<file path="config.mk">
export PLATFORM = asap7
export DESIGN_NAME = store_merge_unit_flat
export DESIGN_NICKNAME = d
export VERILOG_FILES = /design/src/rtl/store_merge_if.sv /design/src/rtl/store_merge_unit.sv /design/src/flat_wrapper.sv
export SDC_FILE = /design/constraint.sdc
export NUM_CORES = 1
export LEC_CHECK = 0
export ABC_CLOCK_PERIOD_IN_PS = 190
export BUFFER_PORTS_ARGS = -buffer_cell BUFx3_ASAP7_75t_R
export CELL_PAD_IN_SITES_DETAIL_PLACEMENT = 0
export CELL_PAD_IN_SITES_GLOBAL_PLACEMENT = 1
export CORE_MARGIN = 2
export CORE_UTILIZATION = 39
export CORNER = BC
export DETAILED_ROUTE_END_ITERATION = 12
export PLACE_DENSITY_LB_ADDON = 0.05
export SLEW_MARGIN = 20
export SYNTH_ARGS = -nofsm -noshare
export SYNTH_HDL_FRONTEND = slang
export SYNTH_SLANG_ARGS = --single-unit
</file>
<file path="constraint.sdc">
# times in ps, capacitances in fF
create_clock -name clk -period 190 [get_ports clk]
set_input_delay 9.5 -clock clk [delete_from_list [all_inputs] [get_ports clk]]
set_output_delay 9.5 -clock clk [all_outputs]
set_load 0.5 [all_outputs]
</file>
<file path="src/rtl/store_merge_if.sv">
// Store request and data-RAM port bundle for store_merge_unit.
// master = requester/RAM side, slave = the merge unit.
interface store_merge_if #(
    parameter int unsigned ADDR_W = 32
);
    logic              req_valid;
    logic              req_ready;
    logic [ADDR_W-1:0] req_addr;
    logic [31:0]       req_data;
    logic [1:0]        req_op;
    logic              done;
    logic              err;
    logic [ADDR_W-1:0] mem_addr;
    logic              mem_rd_en;
    logic [31:0]       mem_rdata;
    logic              mem_wr_en;
    logic [31:0]       mem_wdata;

    modport master (
        output req_valid, req_addr, req_data, req_op, mem_rdata,
        input  req_ready, done, err, mem_addr, mem_rd_en, mem_wr_en, mem_wdata
    );

    modport slave (
        input  req_valid, req_addr, req_data, req_op, mem_rdata,
        output req_ready, done, err, mem_addr, mem_rd_en, mem_wr_en, mem_wdata
    );
endinterface

</file>
<file path="src/rtl/store_merge_unit.sv">
// SB/SH/SW executor for a word-wide RAM without byte strobes: read the old word,
// merge the store lanes, write the word back. Misaligned or reserved ops end in err.
module store_merge_unit #(
    parameter int unsigned ADDR_W = 32,
    parameter int unsigned RD_LAT = 1
) (
    input logic          clk,
    input logic          rst_n,
    store_merge_if.slave bus_io
);
    localparam int unsigned CntW = (RD_LAT > 1) ? $clog2(RD_LAT) : 1;
    localparam logic [CntW-1:0] CntInit = CntW'(RD_LAT - 1);
    localparam logic [CntW-1:0] CntOne  = CntW'(1);

    typedef enum logic [2:0] {StIdle, StRead, StWait, StWrite, StErr} state_e;

    state_e            state_q, state_d;
    logic              ready_q, ready_d;
    logic [ADDR_W-1:0] addr_q, addr_d;
    logic [31:0]       data_q, data_d;
    logic [1:0]        op_q, op_d;
    logic [CntW-1:0]   cnt_q, cnt_d;
    logic [31:0]       old_q, old_d;
    logic [31:0]       merged;
    logic [1:0]        off;
    logic [1:0]        req_off;
    logic              accept;

    assign off     = addr_q[1:0];
    assign req_off = bus_io.req_addr[1:0];
    assign accept  = bus_io.req_valid && ready_q;

    always_ff @(posedge clk or negedge rst_n) begin
        if (!rst_n) begin
            state_q <= StIdle;
            ready_q <= 1'b0;
            addr_q  <= '0;
            data_q  <= '0;
            op_q    <= '0;
            cnt_q   <= '0;
            old_q   <= '0;
        end else begin
            state_q <= state_d;
            ready_q <= ready_d;
            addr_q  <= addr_d;
            data_q  <= data_d;
            op_q    <= op_d;
            cnt_q   <= cnt_d;
            old_q   <= old_d;
        end
    end

    always_comb begin
        state_d = state_q;
        addr_d  = addr_q;
        data_d  = data_q;
        op_d    = op_q;
        cnt_d   = cnt_q;
        old_d   = old_q;
        unique case (state_q)
            StIdle: begin
                if (accept) begin
                    addr_d = bus_io.req_addr;
                    data_d = bus_io.req_data;
                    op_d   = bus_io.req_op;
                    case (bus_io.req_op)
                        2'b00:   state_d = StRead;
                        2'b01:   state_d = (req_off == 2'd3) ? StErr : StRead;
                        2'b10:   state_d = (req_off != 2'd0) ? StErr : StWrite;
                        default: state_d = StErr;
                    endcase
                end
            end
            StRead: begin
                cnt_d   = CntInit;
                state_d = StWait;
            end
            StWait: begin
                // Last wait cycle is exactly RD_LAT cycles after the read strobe.
                if (cnt_q == '0) begin
                    old_d   = bus_io.mem_rdata;
                    state_d = StWrite;
                end else begin
                    cnt_d = cnt_q - CntOne;
                end
            end
            StWrite: state_d = StIdle;
            StErr:   state_d = StIdle;
            default: state_d = StIdle;
        endcase
        ready_d = (state_d == StIdle);
    end

    always_comb begin
        merged = old_q;
        case (op_q)
            2'b00: begin
                case (off)
                    2'd0: merged[7:0]   = data_q[7:0];
                    2'd1: merged[15:8]  = data_q[7:0];
                    2'd2: merged[23:16] = data_q[7:0];
                    2'd3: merged[31:24] = data_q[7:0];
                    default: ;
                endcase
            end
            2'b01: begin
                case (off)
                    2'd0: merged[15:0]  = data_q[15:0];
                    2'd1: merged[23:8]  = data_q[15:0];
                    2'd2: merged[31:16] = data_q[15:0];
                    default: ;
                endcase
            end
            2'b10:   merged = data_q;
            default: ;
        endcase
    end

    always_comb begin
        bus_io.req_ready = ready_q;
        bus_io.mem_rd_en = (state_q == StRead);
        bus_io.mem_wr_en = (state_q == StWrite);
        bus_io.done      = (state_q == StWrite) || (state_q == StErr);
        bus_io.err       = (state_q == StErr);
        bus_io.mem_addr  = (state_q == StIdle) ? '0 : {addr_q[ADDR_W-1:2], 2'b00};
        bus_io.mem_wdata = (state_q == StWrite) ? merged : 32'h0;
    end
endmodule

</file>
<file path="src/flat_wrapper.sv">
// flat-port wrapper written by rule: the top's interface ports become plain ports
module store_merge_unit_flat 
#(
    parameter int unsigned ADDR_W = 32,
    parameter int unsigned RD_LAT = 1
)
  (clk, rst_n, bus_io_req_valid, bus_io_req_addr, bus_io_req_data, bus_io_req_op, bus_io_mem_rdata, bus_io_req_ready, bus_io_done, bus_io_err, bus_io_mem_addr, bus_io_mem_rd_en, bus_io_mem_wr_en, bus_io_mem_wdata);
  store_merge_if #(.ADDR_W(ADDR_W)) bus_io_i ();
  input logic clk;
  input logic rst_n;
  input wire logic [$bits(bus_io_i.req_valid)-1:0] bus_io_req_valid;
  input wire logic [$bits(bus_io_i.req_addr)-1:0] bus_io_req_addr;
  input wire logic [$bits(bus_io_i.req_data)-1:0] bus_io_req_data;
  input wire logic [$bits(bus_io_i.req_op)-1:0] bus_io_req_op;
  input wire logic [$bits(bus_io_i.mem_rdata)-1:0] bus_io_mem_rdata;
  output wire logic [$bits(bus_io_i.req_ready)-1:0] bus_io_req_ready;
  output wire logic [$bits(bus_io_i.done)-1:0] bus_io_done;
  output wire logic [$bits(bus_io_i.err)-1:0] bus_io_err;
  output wire logic [$bits(bus_io_i.mem_addr)-1:0] bus_io_mem_addr;
  output wire logic [$bits(bus_io_i.mem_rd_en)-1:0] bus_io_mem_rd_en;
  output wire logic [$bits(bus_io_i.mem_wr_en)-1:0] bus_io_mem_wr_en;
  output wire logic [$bits(bus_io_i.mem_wdata)-1:0] bus_io_mem_wdata;
  assign bus_io_i.req_valid = bus_io_req_valid;
  assign bus_io_i.req_addr = bus_io_req_addr;
  assign bus_io_i.req_data = bus_io_req_data;
  assign bus_io_i.req_op = bus_io_req_op;
  assign bus_io_i.mem_rdata = bus_io_mem_rdata;
  assign bus_io_req_ready = bus_io_i.req_ready;
  assign bus_io_done = bus_io_i.done;
  assign bus_io_err = bus_io_i.err;
  assign bus_io_mem_addr = bus_io_i.mem_addr;
  assign bus_io_mem_rd_en = bus_io_i.mem_rd_en;
  assign bus_io_mem_wr_en = bus_io_i.mem_wr_en;
  assign bus_io_mem_wdata = bus_io_i.mem_wdata;
  store_merge_unit #(.ADDR_W(ADDR_W), .RD_LAT(RD_LAT)) u_core (.clk(clk), .rst_n(rst_n), .bus_io(bus_io_i));
endmodule
</file>
==> impl_metrics.json, run 1 <==
{
  "status": "finished with violations",
  "violations": "negative setup slack",
  "dp_hpwl_um": 1760,
  "crit_chain": "BUFx3 > BUFx3 > AO21x2 > BUFx6f > NAND2x1 > OA211x2 > BUFx3",
  "clk_pin_slew_worst_paths_ps": 24,
  "hold_slack_ps": 0.859,
  "ys_types": 33,
  "timing.final.ws_setup_ps": -45.6,
  "syn_area_um2": 83.6,
  "place.gp.congestion": 0.550,
  "start_util_pct": 40.1,
  "vias_per_cell": 6.16,
  "fin_setup_tns_ps": -3129,
  "power.share.sequential_pct": 29.1,
  "numPortBuffers": 167,
  "dr.first_iter.drc_count": 200,
  "grt_max_degree": 46,
  "vdd_drop_max_mv": 11.9,
  "wl_m2_um": 947,
  "switching_share_pct": 38.2,
  "start_kind": "register",
  "synth_common_cells": "DFFASRHQNx1 (102), NOR2x1 (94), AO21x1 (81), AND2x2 (63), INVx1 (58)",
  "yosys_warnings": 1,
  "synth_top_area_cell": "DFFASRHQNx1",
  "crit_required_ps": 181,
  "slowest_delay_ps": 54,
  "yosys.cell_count.top_type": "DFFASRHQNx1",
  "gr-usage-all-layers_pct": 8.54,
  "hold_violations": 0,
  "r2r_slack_ps": -25,
  "skew_ps": 3.43,
  "syn_inst": 594,
  "layout-drive-gt1-share_pct": 61.1,
  "vias": 7885,
  "synth_top_area_share_pct": 46.3,
  "cts_max_level": 3,
  "synthTopCellsByArea": "DFFASRHQNx1 (46%), NOR2x1 (9.8%), AO21x1 (8.5%)",
  "die_w_um": 18.6,
  "cts_tree": "built",
  "wl_per_cell_um": 2.05,
  "std_cell_rows": 53,
  "async_flop_share_pct": 100,
  "ys.flop_type": "DFFASRHQNx1",
  "hold_class": "primary input to register",
  "core_area_um2": 209,
  "die_area_um2": 347,
  "max_freq_ghz": 4.25,
  "tightestPinTransition_ps": 88.8,
  "fin_nets": 1269,
  "cts_buffers": 9,
  "final_core_util_pct": 66.8,
  "p_clk_share_pct": 8.2,
  "root_buffer": "BUFx4",
  "ys_seq_area_share_pct": 46.3,
  "rsz0062_at_grt": "yes",
  "cp_top_family": "buffers and inverters",
  "criticalPathCategory": "register to output pin",
  "die_h_um": 18.6,
  "wl_m3_um": 1320,
  "crit_fanout": 8,
  "synth-seq-cells": 102,
  "totalWireLength_um": 2630,
  "grt_overflow": 0,
  "arrival_ps": 226,
  "crit_top_cell": "BUFx3",
  "finalCritPeriodShare_pct": 124,
  "period_minus_slack_ps": 236,
  "clk_latency_ps": 50,
  "diodes": 0,
  "ioPinCount": 170,
  "ant_nets": 0,
  "slew_violations": 0,
  "p_int_uw": 3620,
  "drc_errors": 0,
  "drt_pre_antenna_iters": 4,
  "pwr-share-comb_pct": 62.7,
  "syn_area_per_cell_um2": 0.141,
  "p_sw_uw": 2230,
  "cts_sinks": 102,
  "top_layer": "M5",
  "syn2layout_area_growth_pct": 66.7,
  "critPathBufInv": 4,
  "clock_path_buffers": 2,
  "grt_pass1_wl_um": 3790,
  "setup_violations": 133,
  "p_leak_uw": 0.0825,
  "relSlewSlack_pct": 72.2,
  "p_per_area_nw_per_um2": 42000,
  "grt_pass1_vias": 7182,
  "endpoint_kind": "output pin",
  "cap_violations": 0,
  "m4_length_um": 251,
  "cp_slowest_cell": "DFFASRHQNx1"
}
==> flip-flops by register name, indices dropped and copies added, names as in the netlist <==
register / cells
u_core.op_q: 2
u_core.old_q: 32
u_core.state_q: 3
u_core.addr_q: 32
u_core.bus_io.req_ready: 1
u_core.data_q: 32
==> timing repair <==
action                                  4_1_cts  5_1_grt
hold buffers                                203       56
pin swaps                                    19       48
endpoints found under the setup margin       86      149
endpoints found under the hold margin       203       46
gates resized for setup                      74       87
cloned                                       12        7
setup buffers                                21       10
==> final timing paths <==
kind	cells after the start	startpoint	end
max in group asynchronous	6	rst_n	u_core.state_q[2]
setup / recovery	7	u_core.op_q[0]	bus_io_mem_wdata[6]
min in group asynchronous	5	rst_n	u_core.old_q[1]
setup reg to reg	9	u_core.state_q[2]	u_core.addr_q[8]
hold reg to reg	2	u_core.data_q[22]	u_core.data_q[22]
hold / removal	5	bus_io_req_addr[0]	u_core.state_q[1]
==> worst register-to-register path, stage delays in order (launching register included) <==
cell         delay [ps]
DFFASRHQNx1          50
BUFx3                19
AND3x4               22
BUFx6f               13
BUFx6f               12
AND3x4               28
BUFx12f              23
BUFx12f              18
NOR2x2                8
AO21x1               12
==> cell type report <==
cell class	instances	area [µm²]
Fill cell	1093	69.3
Timing Repair Buffer	505	45.6
Multi-Input combinational cell	388	42.7
Sequential cell	102	38.7
Tie cell	104	4.55
Tap cell	106	3.09
Inverter	58	2.60
Clock buffer	10	1.09
Clock inverter	6	1.06
==> per-layer routing <==
metal  track usage (%)  up-vias
M3                17.9      465
M6                   0        0
M4                2.69       98
M2                18.2     4305
M7                   0        -
M5                2.77        0
M1                   -     3017
==> cells in the final DEF (no fill, tap or decap), drive strengths merged, types with 2 or more instances in the layout <==
cell type | synthesis | layout
NAND2 | 14 | 14
OA31 | 6 | 6
AND3 | 21 | 22
TIEHI | 1 | 102
AND2 | 63 | 63
CKINVDC | 0 | 2
OA21 | 19 | 19
AO221 | 10 | 10
OA211 | 19 | 19
OR3 | 5 | 5
AO22 | 6 | 6
DFFASRHQN | 102 | 102
BUF | 45 | 515
AO222 | 6 | 6
XOR2 | 2 | 2
TIELO | 1 | 2
OAI21 | 2 | 2
AND4 | 4 | 4
AO32 | 2 | 2
AOI21 | 3 | 3
OR5 | 2 | 2
AO21 | 101 | 101
OR2 | 5 | 5
INV | 58 | 62
NOR2 | 94 | 94
==> through the flow <==
step	worst slack, ps	cell area [µm²]	power [µW]	instances
finish	-45.6	139	5850	1279
global route	-52.9	139	6040	1279
global placement	2.01	105	4390	957
floorplan	6.20	88.1	3690	696
CTS	-46.4	129	5470	1209
detailed placement	0.191	105	4410	957
==> power by group through the flow <==
stage | Combinational, µW | Sequential [µW] | Clock, µW
after floorplan | 2060 | 1630 | 0
after global placement | 2710 | 1680 | 0
after detailed placement | 2730 | 1680 | 0
after CTS | 3320 | 1670 | 480
after global routing | 3810 | 1720 | 502
final | 3670 | 1700 | 477
==> cells by family (layout without fill, tap and decap cells) <==
kind of cell | after synthesis | after routing | share of synthesized area (%)
compound gates | 176 | 176 | 22.8
xor+xnor | 2 | 2 | 0.384
buf+inv | 103 | 579 | 8.27
flops | 102 | 102 | 46.3
other cells | 2 | 104 | 0.105
simple gates | 209 | 210 | 22.2
Note: power is estimated with default switching activity, not from simulation.
==> run 2, diff against run 1 <==
--- a/config.mk
+++ b/config.mk
@@ -6,7 +6,7 @@
 export NUM_CORES = 1
 export LEC_CHECK = 0
 export ABC_CLOCK_PERIOD_IN_PS = 190
-export BUFFER_PORTS_ARGS = -buffer_cell BUFx3_ASAP7_75t_R
+export BUFFER_PORTS_ARGS = -buffer_cell BUFx4_ASAP7_75t_R
 export CELL_PAD_IN_SITES_DETAIL_PLACEMENT = 0
 export CELL_PAD_IN_SITES_GLOBAL_PLACEMENT = 1
 export CORE_MARGIN = 2
==> impl_metrics.json, run 2 (synthesized netlist as in run 1, its figures left out) <==
{
  "status": "finished with violations",
  "violations": "negative setup slack",
  "layout-drive-gt1-share_pct": 61.9,
  "crit_top_cell": "BUFx6f",
  "numPortBuffers": 167,
  "arrival_ps": 227,
  "p_clk_share_pct": 7.9,
  "cts_sinks": 102,
  "fin_nets": 1270,
  "totalWireLength_um": 2720,
  "cts_max_level": 3,
  "die_area_um2": 347,
  "cts_buffers": 9,
  "drt_pre_antenna_iters": 2,
  "vias_per_cell": 6.26,
  "die_w_um": 18.6,
  "cp_top_family": "flip-flops",
  "period_minus_slack_ps": 237,
  "hold_class": "primary input to register",
  "crit_required_ps": 181,
  "cp_slowest_cell": "DFFASRHQNx1",
  "critPathBufInv": 3,
  "core_area_um2": 209,
  "slowest_delay_ps": 53,
  "slew_violations": 0,
  "root_buffer": "BUFx4",
  "grt_max_degree": 42,
  "place_area_um2": 108,
  "endpoint_kind": "output pin",
  "syn2layout_area_growth_pct": 72.4,
  "cap_violations": 0,
  "timing.final.ws_setup_ps": -47.0,
  "clock_path_buffers": 2,
  "rsz0062_at_grt": "yes",
  "crit_chain": "BUFx6f > AND3x1 > AO21x2 > BUFx6f > NAND2x1 > OA211x2 > BUFx6f",
  "switching_share_pct": 37.1,
  "criticalPathCategory": "register to output pin",
  "max_freq_ghz": 4.22,
  "setup_violations": 133,
  "dr.first_iter.drc_count": 99,
  "gr-usage-all-layers_pct": 8.65,
  "tightestPinTransition_ps": 144,
  "final_area_um2": 144,
  "grt_pass1_wl_um": 3830,
  "ant_nets": 0,
  "p_sw_uw": 2330,
  "final_cell_count_no_fill": 1280,
  "dp.cells": 960,
  "hold_slack_ps": 2.12,
  "dp_hpwl_um": 1820,
  "grt_overflow": 0,
  "start_kind": "register",
  "largestRegisters": "u_core.addr_q (32), u_core.data_q (32), u_core.old_q (32)",
  "drc_errors": 0,
  "clk_latency_ps": 50,
  "p_leak_uw": 0.0885,
  "diodes": 0,
  "power.share.sequential_pct": 27.4,
  "mostFrequentLayoutCell": "BUFx2",
  "place.gp.congestion": 0.548,
  "vdd_drop_max_mv": 10.4,
  "grt_pass1_vias": 7281,
  "clk_pin_slew_worst_paths_ps": 23,
  "die_h_um": 18.6,
  "cts_tree": "built",
  "fin_setup_tns_ps": -2794,
  "ioPinCount": 170,
  "finalCritPeriodShare_pct": 125,
  "wl_per_cell_um": 2.12,
  "std_cell_rows": 53,
  "vias": 8010,
  "layout_common_cells": "BUFx2 (247), BUFx4 (112), DFFASRHQNx1 (102), TIEHIx1 (102), BUFx6f (96)",
  "relSlewSlack_pct": 55.2,
  "hold_violations": 0,
  "p_int_uw": 3930,
  "start_util_pct": 40.1,
  "pwr-share-comb_pct": 64.7,
  "skew_ps": 3.59,
  "p_per_area_nw_per_um2": 43400,
  "crit_fanout": 8
}
-- run 2: cell types whose count changed in the layout (fill, tap and decap cells not counted), sizes merged --
| cell | change |
|---|---|
| BUF | +2 |
| AND3 | +1 |
| CKINVDC | -1 |
| INV | -1 |
-- run 2: timing repair --
item | 4_1_cts | 5_1_grt
endpoints found under the setup margin | 58 | 140
endpoints found under the hold margin | 142 | 44
gates resized for setup | 169 | 126
setup buffers | 19 | 28
gates cloned | 5 | 15
hold buffers | 201 | 44
pin swaps | 53 | 49
-- run 2: layout make-up --
type | count | area, µm²
multi-input cells | 389 | 42.4
tie cells | 104 | 4.55
fillers | 1066 | 64.5
inverters | 58 | 2.58
repair buffers | 505 | 50.8
clock buffers | 12 | 1.40
clock inverters | 4 | 0.642
well taps | 106 | 3.09
flip-flops and latches | 102 | 38.7
-- run 2: worst register-to-register path, stage by stage, from the launching register on --
cell and delay [ps]:
DFFASRHQNx1 50, BUFx3 19, AND3x4 22, BUFx6f 13
BUFx6f 12, AND3x4 26, BUFx6f 19, BUFx12f 14
NOR2x1 16, AO21x1 13
-- run 2: layer usage --
| layer | vias up | part of all wire [%] | wire, µm | GRT usage (%) |
|---|---|---|---|---|
| M1 | 3021 | - | - | - |
| M2 | 4392 | 35 | 942 | 17.8 |
| M3 | 493 | 51 | 1380 | 18.1 |
| M4 | 104 | 10 | 274 | 3.14 |
| M5 | 0 | 4.3 | 118 | 3.02 |
| M6 | 0 | 0 | 0 | 0 |
| M7 | - | 0 | 0 | 0 |
-- run 2: final timing paths --
path / start / end / slack, ps / depth (start not counted)
hold reg to reg: u_core.data_q[23] / u_core.data_q[23] / 48 / 2
min in group asynchronous: rst_n / u_core.addr_q[31] / 10 / 5
max in group asynchronous: rst_n / u_core.old_q[22] / 116 / 5
setup reg to reg: u_core.state_q[1] / u_core.addr_q[10] / -23 / 9
hold / removal: bus_io_req_data[14] / u_core.data_q[14] / 2 / 4
setup / recovery: u_core.op_q[1] / bus_io_mem_wdata[4] / -47 / 7
-- run 2: metrics by stage --
step	total power [µW]	setup slack, ps	util (%)
after floorplan	3690	6.20	-
after global placement	4470	6.09	51.7
after detailed placement	4500	4.19	51.7
after CTS	5750	-50.0	63.6
after global routing	6450	-53.9	69.1
final	6260	-47.0	69.1
-- run 2: power groups by stage --
stage	registers (µW)	clock network (µW)	logic, µW
after floorplan	1630	0	2060
after global placement	1670	0	2800
after detailed placement	1680	0	2820
after CTS	1670	493	3580
after global routing	1740	519	4200
final	1710	493	4050
